==> src/rtl/coin_sequencer.sv <==
// coin_sequencer
//   Sequences the coin-count datapath: queues dime/quarter insertions in a
//   small FIFO, issues them one per cycle to the external coin counter through
//   falling-edge (glitch-safe) enable/coin/reset lines, accumulates the
//   counter's dollar and nickel results into a vend credit and a nickel debt,
//   and drains both through req/ack handshakes.
//
// Ports
//   clk            single clock (FSM rising edge, counter drive falling edge)
//   reset          asynchronous active-low clear
//   dime_in        one-cycle pulse, dime inserted
//   quarter_in     one-cycle pulse, quarter inserted
//   service_clear  synchronous flush of FIFO, credit and nickel debt
//   coin_reject    one-cycle pulse, a coin was refused
//   cnt_enable     counter clock-gate enable (falling-edge register)
//   cnt_coin       coin type to the counter, 1 = dime (falling-edge register)
//   cnt_reset      active-low counter clear (falling-edge register)
//   cnt_dollar     counter dollar result for the coin being counted
//   cnt_nickel     counter nickel result for the coin being counted
//   vend_req/ack   product dispenser handshake
//   change_req/ack nickel hopper handshake
//   credit         current vend credit
//   nickel_owed    current nickel debt
//   busy           FIFO non-empty or coin in flight
module coin_sequencer #(
  parameter int unsigned FIFO_DEPTH = 4,
  parameter int unsigned MAX_CREDIT = 7,
  parameter int unsigned MAX_NICKEL = 7
) (
  input  logic       clk,
  input  logic       reset,
  input  logic       dime_in,
  input  logic       quarter_in,
  input  logic       service_clear,
  output logic       coin_reject,
  output logic       cnt_enable,
  output logic       cnt_coin,
  output logic       cnt_reset,
  input  logic       cnt_dollar,
  input  logic       cnt_nickel,
  output logic       vend_req,
  input  logic       vend_ack,
  output logic       change_req,
  input  logic       change_ack,
  output logic [2:0] credit,
  output logic [2:0] nickel_owed,
  output logic       busy
);

  localparam int unsigned AW = (FIFO_DEPTH > 2) ? $clog2(FIFO_DEPTH) : 1;
  localparam logic [AW:0] DEPTH_V = (AW+1)'(FIFO_DEPTH);

  logic [FIFO_DEPTH-1:0] fifo_mem;
  logic [AW-1:0]         rd_ptr;
  logic [AW-1:0]         wr_ptr;
  logic [AW:0]           count;

  logic issue_q;   // coin issued at the last edge, captured at the next one
  logic coin_q;    // type of the most recently issued coin
  logic clr_q;     // service_clear seen at the last edge

  logic [AW:0] free_slots;
  logic        take_dime;
  logic        take_quarter;
  logic        reject;
  logic        issue;
  logic        capture;
  logic        vend_fire;
  logic        change_fire;
  logic        credit_inc;
  logic        nickel_inc;

  always_comb begin
    free_slots   = DEPTH_V - count;
    // Dime has priority for the last free slot.
    take_dime    = dime_in && !service_clear && (free_slots != '0);
    take_quarter = quarter_in && !service_clear &&
                   (free_slots > {{AW{1'b0}}, take_dime});
    reject       = !service_clear &&
                   ((dime_in && !take_dime) || (quarter_in && !take_quarter));
    // The in-flight coin may still add one to either counter, so reserve
    // headroom for it before issuing another.
    issue        = (count != '0) && !service_clear &&
                   (({29'b0, credit} + {31'b0, issue_q}) < MAX_CREDIT) &&
                   (({29'b0, nickel_owed} + {31'b0, issue_q}) < MAX_NICKEL);
    capture      = cnt_enable && !service_clear;
    vend_fire    = vend_req && vend_ack;
    change_fire  = change_req && change_ack;
    credit_inc   = capture && cnt_dollar && (credit != 3'(MAX_CREDIT));
    nickel_inc   = capture && cnt_nickel && (nickel_owed != 3'(MAX_NICKEL));
  end

  assign busy = (count != '0) || issue_q;

  always_ff @(posedge clk or negedge reset) begin
    if (!reset) begin
      fifo_mem    <= '0;
      rd_ptr      <= '0;
      wr_ptr      <= '0;
      count       <= '0;
      issue_q     <= 1'b0;
      coin_q      <= 1'b0;
      clr_q       <= 1'b0;
      coin_reject <= 1'b0;
      credit      <= '0;
      nickel_owed <= '0;
      vend_req    <= 1'b0;
      change_req  <= 1'b0;
    end else begin
      coin_reject <= reject;
      if (service_clear) begin
        rd_ptr      <= '0;
        wr_ptr      <= '0;
        count       <= '0;
        issue_q     <= 1'b0;
        clr_q       <= 1'b1;
        credit      <= '0;
        nickel_owed <= '0;
        vend_req    <= 1'b0;
        change_req  <= 1'b0;
      end else begin
        clr_q   <= 1'b0;
        issue_q <= issue;
        if (issue) begin
          coin_q <= fifo_mem[rd_ptr];
          rd_ptr <= rd_ptr + 1'b1;
        end
        // Pushes only ever land in slots free before this edge's pop, so
        // they never collide with the entry being read.
        if (take_dime)
          fifo_mem[wr_ptr] <= 1'b1;
        if (take_quarter)
          fifo_mem[wr_ptr + AW'(take_dime)] <= 1'b0;
        wr_ptr <= wr_ptr + AW'(take_dime) + AW'(take_quarter);
        count  <= count + {{AW{1'b0}}, take_dime} + {{AW{1'b0}}, take_quarter}
                        - {{AW{1'b0}}, issue};

        unique case ({credit_inc, vend_fire})
          2'b10:   credit <= credit + 3'd1;
          2'b01:   credit <= credit - 3'd1;
          default: credit <= credit;
        endcase
        unique case ({nickel_inc, change_fire})
          2'b10:   nickel_owed <= nickel_owed + 3'd1;
          2'b01:   nickel_owed <= nickel_owed - 3'd1;
          default: nickel_owed <= nickel_owed;
        endcase

        // Req follows the pre-edge count, so it rises one cycle after the
        // count turns non-zero and sits low for one cycle after each ack.
        vend_req   <= !vend_fire && (credit != '0);
        change_req <= !change_fire && (nickel_owed != '0);
      end
    end
  end

  // Counter drive stage: retimed onto the falling edge so the counter's
  // gated clock never sees enable change while clk is high.
  always_ff @(negedge clk or negedge reset) begin
    if (!reset) begin
      cnt_enable <= 1'b0;
      cnt_coin   <= 1'b0;
      cnt_reset  <= 1'b0;
    end else begin
      cnt_enable <= issue_q;
      cnt_coin   <= coin_q;
      cnt_reset  <= !clr_q;
    end
  end

endmodule

==> config.mk <==
export PLATFORM = ihp-sg13g2
export DESIGN_NAME = coin_sequencer
export DESIGN_NICKNAME = d
export VERILOG_FILES = /design/src/rtl/coin_sequencer.sv
export SDC_FILE = /design/constraint.sdc
export NUM_CORES = 1
export LEC_CHECK = 0
export BUFFER_PORTS_ARGS = -buffer_cell sg13g2_buf_4
export CORE_MARGIN = 20
export CORE_UTILIZATION = 57
export DETAILED_ROUTE_END_ITERATION = 6
export PLACE_DENSITY = 0.88
export SYNTH_ARGS = -nofsm -noshare
export SYNTH_HDL_FRONTEND = slang
export SYNTH_SLANG_ARGS = --single-unit
==> constraint.sdc <==
create_clock -name clk -period 1.9 [get_ports clk]
set_input_delay 0.57 -clock clk [delete_from_list [all_inputs] [get_ports clk]]
set_output_delay 0.57 -clock clk [all_outputs]
set_load 0.005 [all_outputs]
==> results of run 1 <==
==> repair_timing <==
action | CTS | global route
setup buffers | 1 | 1
setup endpoints to repair | 3 | 7
pin swaps | 0 | 3
gates resized for setup | 4 | 4
==> state kept, by name (all words and copies together) (netlist names) <==
signal	flops
change_req	1
clr_q	1
cnt_coin	1
cnt_enable	1
cnt_reset	1
coin_q	1
coin_reject	1
count	3
credit	3
fifo_mem	4
issue_q	1
nickel_owed	3
rd_ptr	2
vend_req	1
wr_ptr	2
==> routing by layer <==
layer / vias to the layer above / global-route usage
Metal1: 645 / -
Metal2: 613 / 0.155
Metal3: 30 / 0.0858
Metal4: 2 / 0.00258
Metal5: - / 0
==> worst reg2reg max path, stage delays in order (launching register included) <==
cell and delay [ns]:
sg13g2_dfrbpq_2 0.19, sg13g2_buf_1 0.08, sg13g2_and2_2 0.14, sg13g2_and3_1 0.15, sg13g2_a22oi_1 0.06, sg13g2_nor2b_2 0.09
sg13g2_nor2b_1 0.07
==> worst min-delay path by stage <==
stage               slack (ns)  depth (start not counted)          end   startpoint
finish                    0.32                          2  fifo_mem[2]  fifo_mem[2]
detailed placement        0.30                          2  fifo_mem[2]  fifo_mem[2]
global route              0.34                          2  fifo_mem[2]  fifo_mem[2]
CTS                       0.32                          2  fifo_mem[2]  fifo_mem[2]
floorplan                 0.27                          2  fifo_mem[2]  fifo_mem[2]
global placement          0.29                          2  fifo_mem[3]  fifo_mem[3]
==> through the flow <==
step	total power, uW	std cells	area (um2)	hold WS (ns)
2_1_floorplan	1380	158	2630	0.270
5_1_grt	1850	195	3040	0.339
3_3_place_gp	1530	185	2930	0.287
6_report	1750	195	3040	0.321
3_5_place_dp	1570	185	2930	0.302
4_1_cts	1750	195	3020	0.321
==> layout by cell type (no fill, tap or decap), types with 6 or more instances in the layout <==
cell,n
sg13g2_a221oi_1,6
sg13g2_buf_4,20
sg13g2_inv_1,15
sg13g2_dfrbpq_1,25
sg13g2_buf_1,12
sg13g2_xnor2_1,7
sg13g2_nand2_1,9
sg13g2_a21oi_1,10
sg13g2_nor2_1,15
sg13g2_o21ai_1,17
==> layout make-up <==
cell class,instances,area (um2)
clock inverter,5,27.2
fill,209,1310
inverter,11,65.3
sequential,26,1280
timing repair buffer,33,401
multi-input combinational,115,1230
clock buffer,5,45.4
==> synth_stat cells, types with 2 or more instances <==
| cell | number |
|---|---|
| sg13g2_a21o_1 | 2 |
| sg13g2_a21oi_1 | 10 |
| sg13g2_a221oi_1 | 6 |
| sg13g2_a22oi_1 | 5 |
| sg13g2_and2_1 | 3 |
| sg13g2_and3_1 | 4 |
| sg13g2_buf_1 | 2 |
| sg13g2_dfrbpq_1 | 26 |
| sg13g2_inv_1 | 11 |
| sg13g2_nand2_1 | 9 |
| sg13g2_nand2b_1 | 4 |
| sg13g2_nand3_1 | 5 |
| sg13g2_nand3b_1 | 2 |
| sg13g2_nor2_1 | 15 |
| sg13g2_nor2b_1 | 6 |
| sg13g2_nor3_1 | 6 |
| sg13g2_o21ai_1 | 17 |
| sg13g2_xnor2_1 | 7 |
==> power by group through the flow <==
| stage | registers (uW) | logic, uW | clock network [uW] |
|---|---|---|---|
| floorplan | 1040 | 334 | 8.56 |
| global placement | 1050 | 473 | 8.56 |
| detailed placement | 1060 | 502 | 8.56 |
| CTS | 1040 | 519 | 185 |
| global route | 1060 | 578 | 208 |
| finish | 1050 | 523 | 183 |
==> kinds of logic after synthesis <==
| kind of cell | after synthesis | share of synthesized area |
|---|---|---|
| compound gates | 40 | 0.157 |
| xor+xnor | 8 | 0.0442 |
| simple gates | 64 | 0.227 |
| buf+inv | 17 | 0.0587 |
| mux | 3 | 0.0290 |
| flops | 26 | 0.485 |
==> parameters.txt, run 1 <==
Parameter                              Value

Route
  Top layer reached by signal wires    Metal5
  Post-route ant nets    0
  Remaining design rule violation count    0
  Vias/cell    roughly 6.6
  Pre-Repair DR Iteration Count    4
  Routed via count    1290
  Per-cell routed wire length    24.0 um
  Metal3 WL post-DR    approximately 2000 um
  Detail Route Metal4 WL    123 um
  Total wire length after detailed routing    between 4000 and 5000 um
  Number of design-rule violations left by the first detailed-router iteration    61
  Routed length on Metal2    around 2600 um

Worst setup path
  Reg2reg path depth    6
  Critical path endpoint category    output pin
  Reg-to-reg endpoint    credit[1]
  Data required time of the worst path    1.33 ns
  Arrival time at the worst endpoint    1.45 ns
  Slowest-stage cell, CP    sg13g2_dfrbpq_1
  CP startpoint kind    flop
  Source of the worst register-to-register timing path    cnt_enable
  Critical Path Start    cnt_reset
  Type of the worst setup path    reg -> out
  Category of cells accounting for the largest share of critical-path delay    flip-flops
  CP cell instances    buf_4
  Critical path capture point    cnt_reset
  Buf/Inv on CP    1
  Instance count on the critical path    1
  Worst-case register-to-register setup slack    approximately 0.040 ns
  Slowest cell delay on critical path    ~0.18 ns
  Top fanout value on the critical path    1

Synthesis
  Portion of the post-synthesis area used by sequential elements    0.485
  Yosys Warn Count    1
  Average instance area after synthesis    around 17 um2
  Number of distinct library cells after synthesis    36
  Cell type with the largest total area after synthesis    sg13g2_dfrbpq_1
  Number of instances in the synthesized netlist    158
  Netlist Area Pre-Place    2630 um2
  Fraction of synthesized cell area taken by the top area cell type    0.485
  Register bit total from synthesis    26
  Prevailing post-synth register cell    sg13g2_dfrbpq_1
  Post-Synthesis Net Count    167
  Top post-synthesis cells by area    sg13g2_dfrbpq_1 (48%), sg13g2_o21ai_1 (5.9%), sg13g2_nor2_1 (4.1%)

Power
  Share of power burned in combinational logic    0.299
  Sequential Power Share    0.597
  Share of total power consumed by net switching    0.269
  Total power density per cell area    576 nW/um2
  Psw    471 uW
  Static Leakage    0.101 uW
  Internal cell power    1280 uW
  Worst voltage drop across the vdd grid    4080 uV
  Share of total power in the clock network    0.104

Clock network
  Number of sinks handled by clock tree synthesis    26
  # H-tree levels    2
  Clock root cell    sg13g2_buf_2
  Clock latency on the worst-skew pair    approximately 0.24 ns
  CTS tree    built
  Post-CTS Hold Buffers    0
  Number of buffers added by the clock tree synthesis step    5
  Maximum buffer depth of the clock tree    2
  Reg clk slew, reported paths    0.07 ns

Layout
  Core Util, Final    0.700
  Number of nets in the layout    between 200 and 250
  Total inserted antenna cells    0
  Synth-to-layout area growth    15.8%
  Proportion of layout cells with a drive suffix above 1    0.215

Placed design
  Setup slack at placement    about 0.056 ns
  Final weighted congestion in routability-driven placement    0.467
  Post-DP HPWL    3630 um
  Count of input and output buffers    21

Floorplan
  Vert. Die Dim    roughly 110 um
  Die outline area    11600 um2
  X dimension of the die    108 um
  Row count    17
  Number of I/O pins    22
  Core Region    4350 um2
  Tapcell count    0
  Starting density of the core    0.604

GRT
  Grt total ovfl    0
  Wire length of the first global-routing pass    7330 um
  Number of antenna violations at the first check in global routing    0
  Global-route usage over all layers    0.0585
  Vias in the first global route    1233
  Pin count of the biggest net entering global routing    9

Timing
  Final TNS setup    -0.353 ns
  Setup repair after global routing missed its margin    true
  Slew Limit Headroom    0.860
  Setup-violating endpoint count in the final report    3
  Setup ws final    -0.123 ns
  Worst Tran Pin Value    ~0.35 ns
  Final Skew    0.0380 ns
  Hold Violations, Final    0
  Slew Limit Fails    0
  Pins over their fanout limit    0

Status
  Run status    complete, but fails checks
  Failing checks    setup timing

Hold path
  Min-Delay Path Class    reg -> reg

Run
  Max capacitance violation total    0
No activity file was read; power rests on OpenSTA's default activity.
==> inputs of run 2 (changes only) <==
Settings changed: PLACE_DENSITY 0.88 to 0.81.
==> run 2 against run 1 <==
Effect of this change: the flow still finishes with violations (setup timing); final area increased by 1.4%; global-route usage about the same; clock power about the same; critical endpoint is now cnt_enable; highest routed layer is now Metal4.
==> parameters.txt, run 2 (synthesis gave the netlist of run 1 again) <==
Parameter                              Value

Status
  Run status    complete, but fails checks (unchanged)
  Failing checks    setup timing (unchanged)

Layout
  Total inserted antenna cells    0 (unchanged)
  Number of flip-flops under the largest register name    4 (unchanged)
  Number of nets in the layout    207 (was 204)
  Most frequent standard cell in the layout excluding fill and tap cells    sg13g2_dfrbpq_1 (unchanged)
  Number of non-filler instances in the completed layout    198 (was 195)
  Biggest register    fifo_mem (unchanged)
  Synth-to-layout area growth    17.4% (was 15.8%)
  Proportion of layout cells with a drive suffix above 1    0.232 (was 0.215)
  Commonest non-fill, non-tap cells in the layout    sg13g2_dfrbpq_1 (24), sg13g2_buf_4 (19), sg13g2_o21ai_1 (17) (was sg13g2_dfrbpq_1 (25), sg13g2_buf_4 (20), sg13g2_o21ai_1 (17), sg13g2_inv_1 (15), sg13g2_nor2_1 (15))
  Final design area excluding fillers    3080 um2 (was 3040 um2)

Floorplan
  Starting density of the core    0.604 (unchanged)
  Tapcell count    0 (unchanged)
  X dimension of the die    108 um (unchanged)
  Core Region    4350 um2 (unchanged)
  Vert. Die Dim    108 um (unchanged)
  Row count    17 (unchanged)
  Number of I/O pins    22 (unchanged)
  Die outline area    11600 um2 (unchanged)

Worst setup path
  Type of the worst setup path    reg -> out (unchanged)
  CP cell instances    buf_8 (was buf_4)
  Slowest cell delay on critical path    0.20 ns (was 0.18 ns)
  CP startpoint kind    flop (unchanged)
  Instance count on the critical path    1 (unchanged)
  Top fanout value on the critical path    2 (was 1)
  Buf/Inv on CP    1 (unchanged)
  Critical path endpoint category    output pin (unchanged)
  Arrival time at the worst endpoint    1.47 ns (was 1.45 ns)
  Data required time of the worst path    1.33 ns (about the same)
  Worst-case register-to-register setup slack    -0.01 ns (was 0.04 ns)
  Reg2reg path depth    6 (unchanged)
  Slowest-stage cell, CP    sg13g2_dfrbpq_2 (was sg13g2_dfrbpq_1)
  Category of cells accounting for the largest share of critical-path delay    flip-flops (unchanged)

Clock network
  Number of buffers added by the clock tree synthesis step    5 (unchanged)
  Clock latency on the worst-skew pair    0.25 ns (was 0.24 ns)
  Clock root cell    sg13g2_buf_2 (unchanged)
  Maximum buffer depth of the clock tree    2 (unchanged)
  # H-tree levels    2 (unchanged)
  CTS tree    built (unchanged)
  Number of sinks handled by clock tree synthesis    26 (unchanged)
  Reg clk slew, reported paths    0.07 ns (about the same)

Timing
  Slew Limit Fails    0 (unchanged)
  Setup repair after global routing missed its margin    true (unchanged)
  Setup-violating endpoint count in the final report    4 (was 3)
  Final TNS setup    -0.365 ns (was -0.353 ns)
  Slew Limit Headroom    0.892 (was 0.860)
  Final Skew    0.0527 ns (was 0.0380 ns)
  Hold Violations, Final    0 (unchanged)
  Pins over their fanout limit    0 (unchanged)
  Final hold slack    0.301 ns (was 0.321 ns)
  Setup ws final    -0.142 ns (was -0.123 ns)
  Worst Tran Pin Value    0.270 ns (was 0.351 ns)

Power
  Static Leakage    0.102 uW (was 0.101 uW)
  Total power density per cell area    571 nW/um2 (was 576 nW/um2)
  Worst voltage drop across the vdd grid    3060 uV (was 4080 uV)

Route
  Number of design-rule violations left by the first detailed-router iteration    70 (was 61)
  Pre-Repair DR Iteration Count    4 (unchanged)
  Routed via count    1222 (was 1290)
  Total wire length after detailed routing    4460 um (was 4680 um)
  Remaining design rule violation count    0 (unchanged)
  Vias/cell    6.17 (was 6.62)
  Post-route ant nets    0 (unchanged)
  Per-cell routed wire length    22.5 um (was 24.0 um)

Placed design
  Final weighted congestion in routability-driven placement    0.468 (was 0.467)
  Count of input and output buffers    21 (unchanged)
  Setup slack at placement    0.101 ns (was 0.0565 ns)
  Post-DP HPWL    3450 um (was 3630 um)
  Placed cells    187 (was 185)
  Placed Area    2940 um2 (was 2930 um2)

GRT
  Pin count of the biggest net entering global routing    9 (unchanged)
  Global-route usage over all layers    0.0580 (was 0.0585)
  Number of antenna violations at the first check in global routing    0 (unchanged)
  Vias in the first global route    1184 (was 1233)
  Grt total ovfl    0 (unchanged)
  Wire length of the first global-routing pass    7220 um (was 7330 um)

Hold path
  Hold Path Depth    2 (unchanged)
  Min-Delay Path Class    reg -> reg (unchanged)

Run
  Max capacitance violation total    0 (unchanged)
run 2: changes by cell type in the layout (fill, tap and decap cells not counted):
cell / change
sg13g2_buf_1: +3
sg13g2_a21oi_1: -1
sg13g2_a21oi_2: +1
sg13g2_and3_1: -1
sg13g2_and3_2: +1
sg13g2_buf_4: -1
sg13g2_buf_8: +1
sg13g2_dfrbpq_1: -1
sg13g2_dfrbpq_2: +1
sg13g2_nor2b_1: -1
sg13g2_nor2b_2: +1
run 2: cell type report:
cell class | instances | area (um2)
flip-flops and latches | 26 | 1280
fillers | 187 | 1260
multi-input cells | 115 | 1240
repair buffers | 36 | 432
inverters | 11 | 65.3
clock buffers | 5 | 45.4
clock inverters | 5 | 27.2
run 2: timing repair:
item,CTS,global route
gates cloned,0,0
gates resized for setup,6,7
pin swaps,0,4
hold buffers,0,0
setup endpoints to repair,3,5
setup buffers,1,1
run 2: path summary, 6_finish.rpt:
kind,to,start
setup / recovery,cnt_enable,cnt_enable
min in group asynchronous,clr_q,reset
hold / removal,fifo_mem[1],fifo_mem[1]
setup reg to reg,credit[1],cnt_enable
max in group asynchronous,cnt_reset,reset
hold reg to reg,fifo_mem[1],fifo_mem[1]
run 2: worst min-delay path: stages, from the launching register on:
cell and delay [ns]:
sg13g2_dfrbpq_1 0.20, sg13g2_o21ai_1 0.04, sg13g2_o21ai_1 0.04
run 2: layer usage:
layer | vias up | global-route usage | wire (um)
Metal3 | 36 | 0.0803 | 1720
Metal2 | 527 | 0.159 | 2560
Metal1 | 659 | - | -
Metal5 | - | 0 | 0
Metal4 | 0 | 0.00301 | 182
run 2: power breakdown:
| part | total (uW) | switching [uW] | internal (uW) |
|---|---|---|---|
| logic | 529 | 246 | 283 |
| registers | 1050 | 95.6 | 952 |
| clock network | 183 | 122 | 61.0 |
run 2: stage by stage:
step                      total power, uW  utilization
after floorplan                      1380            -
after global placement               1530        0.677
after detailed placement             1550        0.677
after CTS                            1740        0.700
after global routing                 1860        0.709
final                                1760        0.709
==> inputs of run 3 (changes only) <==
Settings changed: GPL_TIMING_DRIVEN set to 0, TNS_END_PERCENT set to 30.
==> run 3 against run 2 <==
Effect of this change: the run still ends with setup timing unresolved; die area did not move; critical path depth stayed put; register-to-register slack hardly changed; first-iteration DRC count grew 93%; worst setup slack better by 0.012 ns; combinational power up 7.0%; largest cell class unchanged.
==> parameters.txt, run 3 (synthesis gave the netlist of run 1 again) <==
Parameter                              Value

Clock network
  Clock latency on the worst-skew pair    0.24 ns (was 0.25 ns)
  CTS tree    built (unchanged)
  # H-tree levels    2 (unchanged)
  Number of buffers added by the clock tree synthesis step    5 (unchanged)
  Number of sinks handled by clock tree synthesis    26 (unchanged)
  Clock root cell    sg13g2_buf_2 (unchanged)
  Post-CTS Hold Buffers    0 (unchanged)
  Reg clk slew, reported paths    0.07 ns (about the same)
  Maximum buffer depth of the clock tree    2 (unchanged)

Power
  Sequential Power Share    0.579 (was 0.595)
  Total power density per cell area    573 nW/um2 (was 571 nW/um2)
  Share of total power consumed by net switching    0.272 (was 0.264)
  Share of power burned in combinational logic    0.314 (was 0.301)
  Internal cell power    1310 uW (was 1300 uW)
  Share of total power in the clock network    0.107 (was 0.104)
  Pwr Total    1800 uW (was 1760 uW)
  Static Leakage    0.0969 uW (was 0.102 uW)
  Worst voltage drop across the vdd grid    3660 uV (was 3060 uV)
  Psw    490 uW (was 464 uW)

Placed design
  Placed cells    190 (was 187)
  Setup slack at placement    -0.540 ns (was 0.101 ns)
  Placed Area    3010 um2 (was 2940 um2)
  Post-DP HPWL    3920 um (was 3450 um)
  Final weighted congestion in routability-driven placement    0.468 (unchanged)
  Count of input and output buffers    21 (unchanged)

Floorplan
  Tapcell count    0 (unchanged)
  Vert. Die Dim    108 um (unchanged)
  X dimension of the die    108 um (unchanged)
  Number of I/O pins    22 (unchanged)
  Starting density of the core    0.604 (unchanged)
  Die outline area    11600 um2 (unchanged)
  Row count    17 (unchanged)
  Core Region    4350 um2 (unchanged)

Worst setup path
  Slowest cell delay on critical path    0.20 ns (about the same)
  CP startpoint kind    flop (unchanged)
  Category of cells accounting for the largest share of critical-path delay    flip-flops (unchanged)
  Top fanout value on the critical path    2 (unchanged)
  Buf/Inv on CP    1 (unchanged)
  Type of the worst setup path    reg -> out (unchanged)
  CP cell instances    buf_8 (unchanged)
  Data required time of the worst path    1.33 ns (about the same)
  Arrival time at the worst endpoint    1.46 ns (was 1.47 ns)
  Slowest-stage cell, CP    sg13g2_dfrbpq_2 (unchanged)
  Critical path endpoint category    output pin (unchanged)

Route
  Detail Route Metal4 WL    260 um (was 182 um)
  Per-cell routed wire length    25.4 um (was 22.5 um)
  Vias/cell    6.53 (was 6.17)
  Metal3 WL post-DR    1950 um (was 1720 um)
  Routed via count    1306 (was 1222)
  Number of design-rule violations left by the first detailed-router iteration    135 (was 70)
  Pre-Repair DR Iteration Count    4 (unchanged)
  Remaining design rule violation count    0 (unchanged)
  Post-route ant nets    0 (unchanged)
  Routed length on Metal2    2860 um (was 2560 um)
  Total wire length after detailed routing    5090 um (was 4460 um)

Layout
  Total inserted antenna cells    0 (unchanged)
  Number of nets in the layout    209 (was 207)
  Number of non-filler instances in the completed layout    200 (was 198)
  Sequential cell area in the final layout    1280 um2 (about the same)
  Multi-input gate area in the final layout    1220 um2 (was 1240 um2)
  Number of flip-flops under the largest register name    4 (unchanged)
  Biggest register    fifo_mem (unchanged)
  Proportion of layout cells with a drive suffix above 1    0.235 (was 0.232)
  Fill count    199 (was 187)
  Synth-to-layout area growth    19.7% (was 17.4%)
  Final design area excluding fillers    3140 um2 (was 3080 um2)
  Most frequent standard cell in the layout excluding fill and tap cells    sg13g2_dfrbpq_1 (unchanged)
  Commonest non-fill, non-tap cells in the layout    sg13g2_dfrbpq_1 (25), sg13g2_buf_4 (22), sg13g2_o21ai_1 (17), sg13g2_inv_1 (15), sg13g2_nor2_1 (15) (was sg13g2_dfrbpq_1 (24), sg13g2_buf_4 (19), sg13g2_o21ai_1 (17))

Timing
  Slew Limit Fails    0 (unchanged)
  Pins over their fanout limit    0 (unchanged)
  Final TNS setup    -0.359 ns (was -0.365 ns)
  Hold Violations, Final    0 (unchanged)
  Setup repair after global routing missed its margin    true (unchanged)
  Slew Limit Headroom    0.908 (was 0.892)
  Worst Tran Pin Value    0.230 ns (was 0.270 ns)
  Setup-violating endpoint count in the final report    3 (was 4)
  Final Skew    0.0309 ns (was 0.0527 ns)
  Setup ws final    -0.131 ns (was -0.142 ns)

GRT
  Wire length of the first global-routing pass    8040 um (was 7220 um)
  Grt total ovfl    0 (unchanged)
  Vias in the first global route    1227 (was 1184)
  Global-route usage over all layers    0.0651 (was 0.0580)
  Pin count of the biggest net entering global routing    9 (unchanged)
  Number of antenna violations at the first check in global routing    0 (unchanged)

Status
  Failing checks    setup timing (unchanged)
  Run status    complete, but fails checks (unchanged)

Run
  Max capacitance violation total    0 (unchanged)

Hold path
  Min-Delay Path Class    reg -> reg (unchanged)
run 3: repair_timing:
| item | 4_1_cts | 5_1_grt |
|---|---|---|
| setup buffers | 1 | 0 |
| hold endpoints to repair | 0 | 0 |
| resized for setup | 9 | 3 |
| endpoints found under the setup margin | 6 | 7 |
| pin swaps | 0 | 2 |
run 3: power groups by stage:
| stage | Clock, uW | Sequential [uW] | Combinational [uW] |
|---|---|---|---|
| CTS | 196 | 1040 | 561 |
| detailed placement | 8.56 | 1060 | 540 |
| global placement | 8.56 | 1060 | 492 |
| global route | 218 | 1060 | 618 |
| floorplan | 8.56 | 1040 | 334 |
| finish | 192 | 1040 | 566 |
run 3: worst paths after layout:
check / start / depth (start not counted) / slack (ns) / endpoint
worst min-delay path: fifo_mem[2] / 2 / 0.31 / fifo_mem[2]
worst max-delay path: cnt_enable / 1 / -0.13 / cnt_enable
max in group asynchronous: reset / 4 / 0.06 / cnt_enable
worst min register to register: fifo_mem[2] / 2 / 0.31 / fifo_mem[2]
worst max register to register: cnt_enable / 6 / 0 / credit[1]
min in group asynchronous: reset / 2 / 0.62 / wr_ptr[0]
run 3: per-layer routing:
layer   GRT usage  part of all wire  up-vias
Metal2      0.188              0.56      583
Metal4          0             0.051        2
Metal3     0.0855              0.38       58
Metal1          -                 -      663
Metal5          0            0.0041        -
run 3: cell type report:
| class | count | share of cell area |
|---|---|---|
| clock buffers | 5 | 0.0144 |
| flip-flops and latches | 26 | 0.406 |
| multi-input cells | 115 | 0.388 |
| inverters | 11 | 0.0208 |
| clock inverters | 5 | 0.00866 |
| plain buffers | 5 | 0.0265 |
| repair buffers | 33 | 0.136 |
run 3: through the flow:
step / util / hold slack [ns]
2_1_floorplan: - / 0.270
3_3_place_gp: 0.674 / 0.286
3_5_place_dp: 0.693 / 0.285
4_1_cts: 0.720 / 0.306
5_1_grt: 0.723 / 0.335
6_report: 0.723 / 0.305
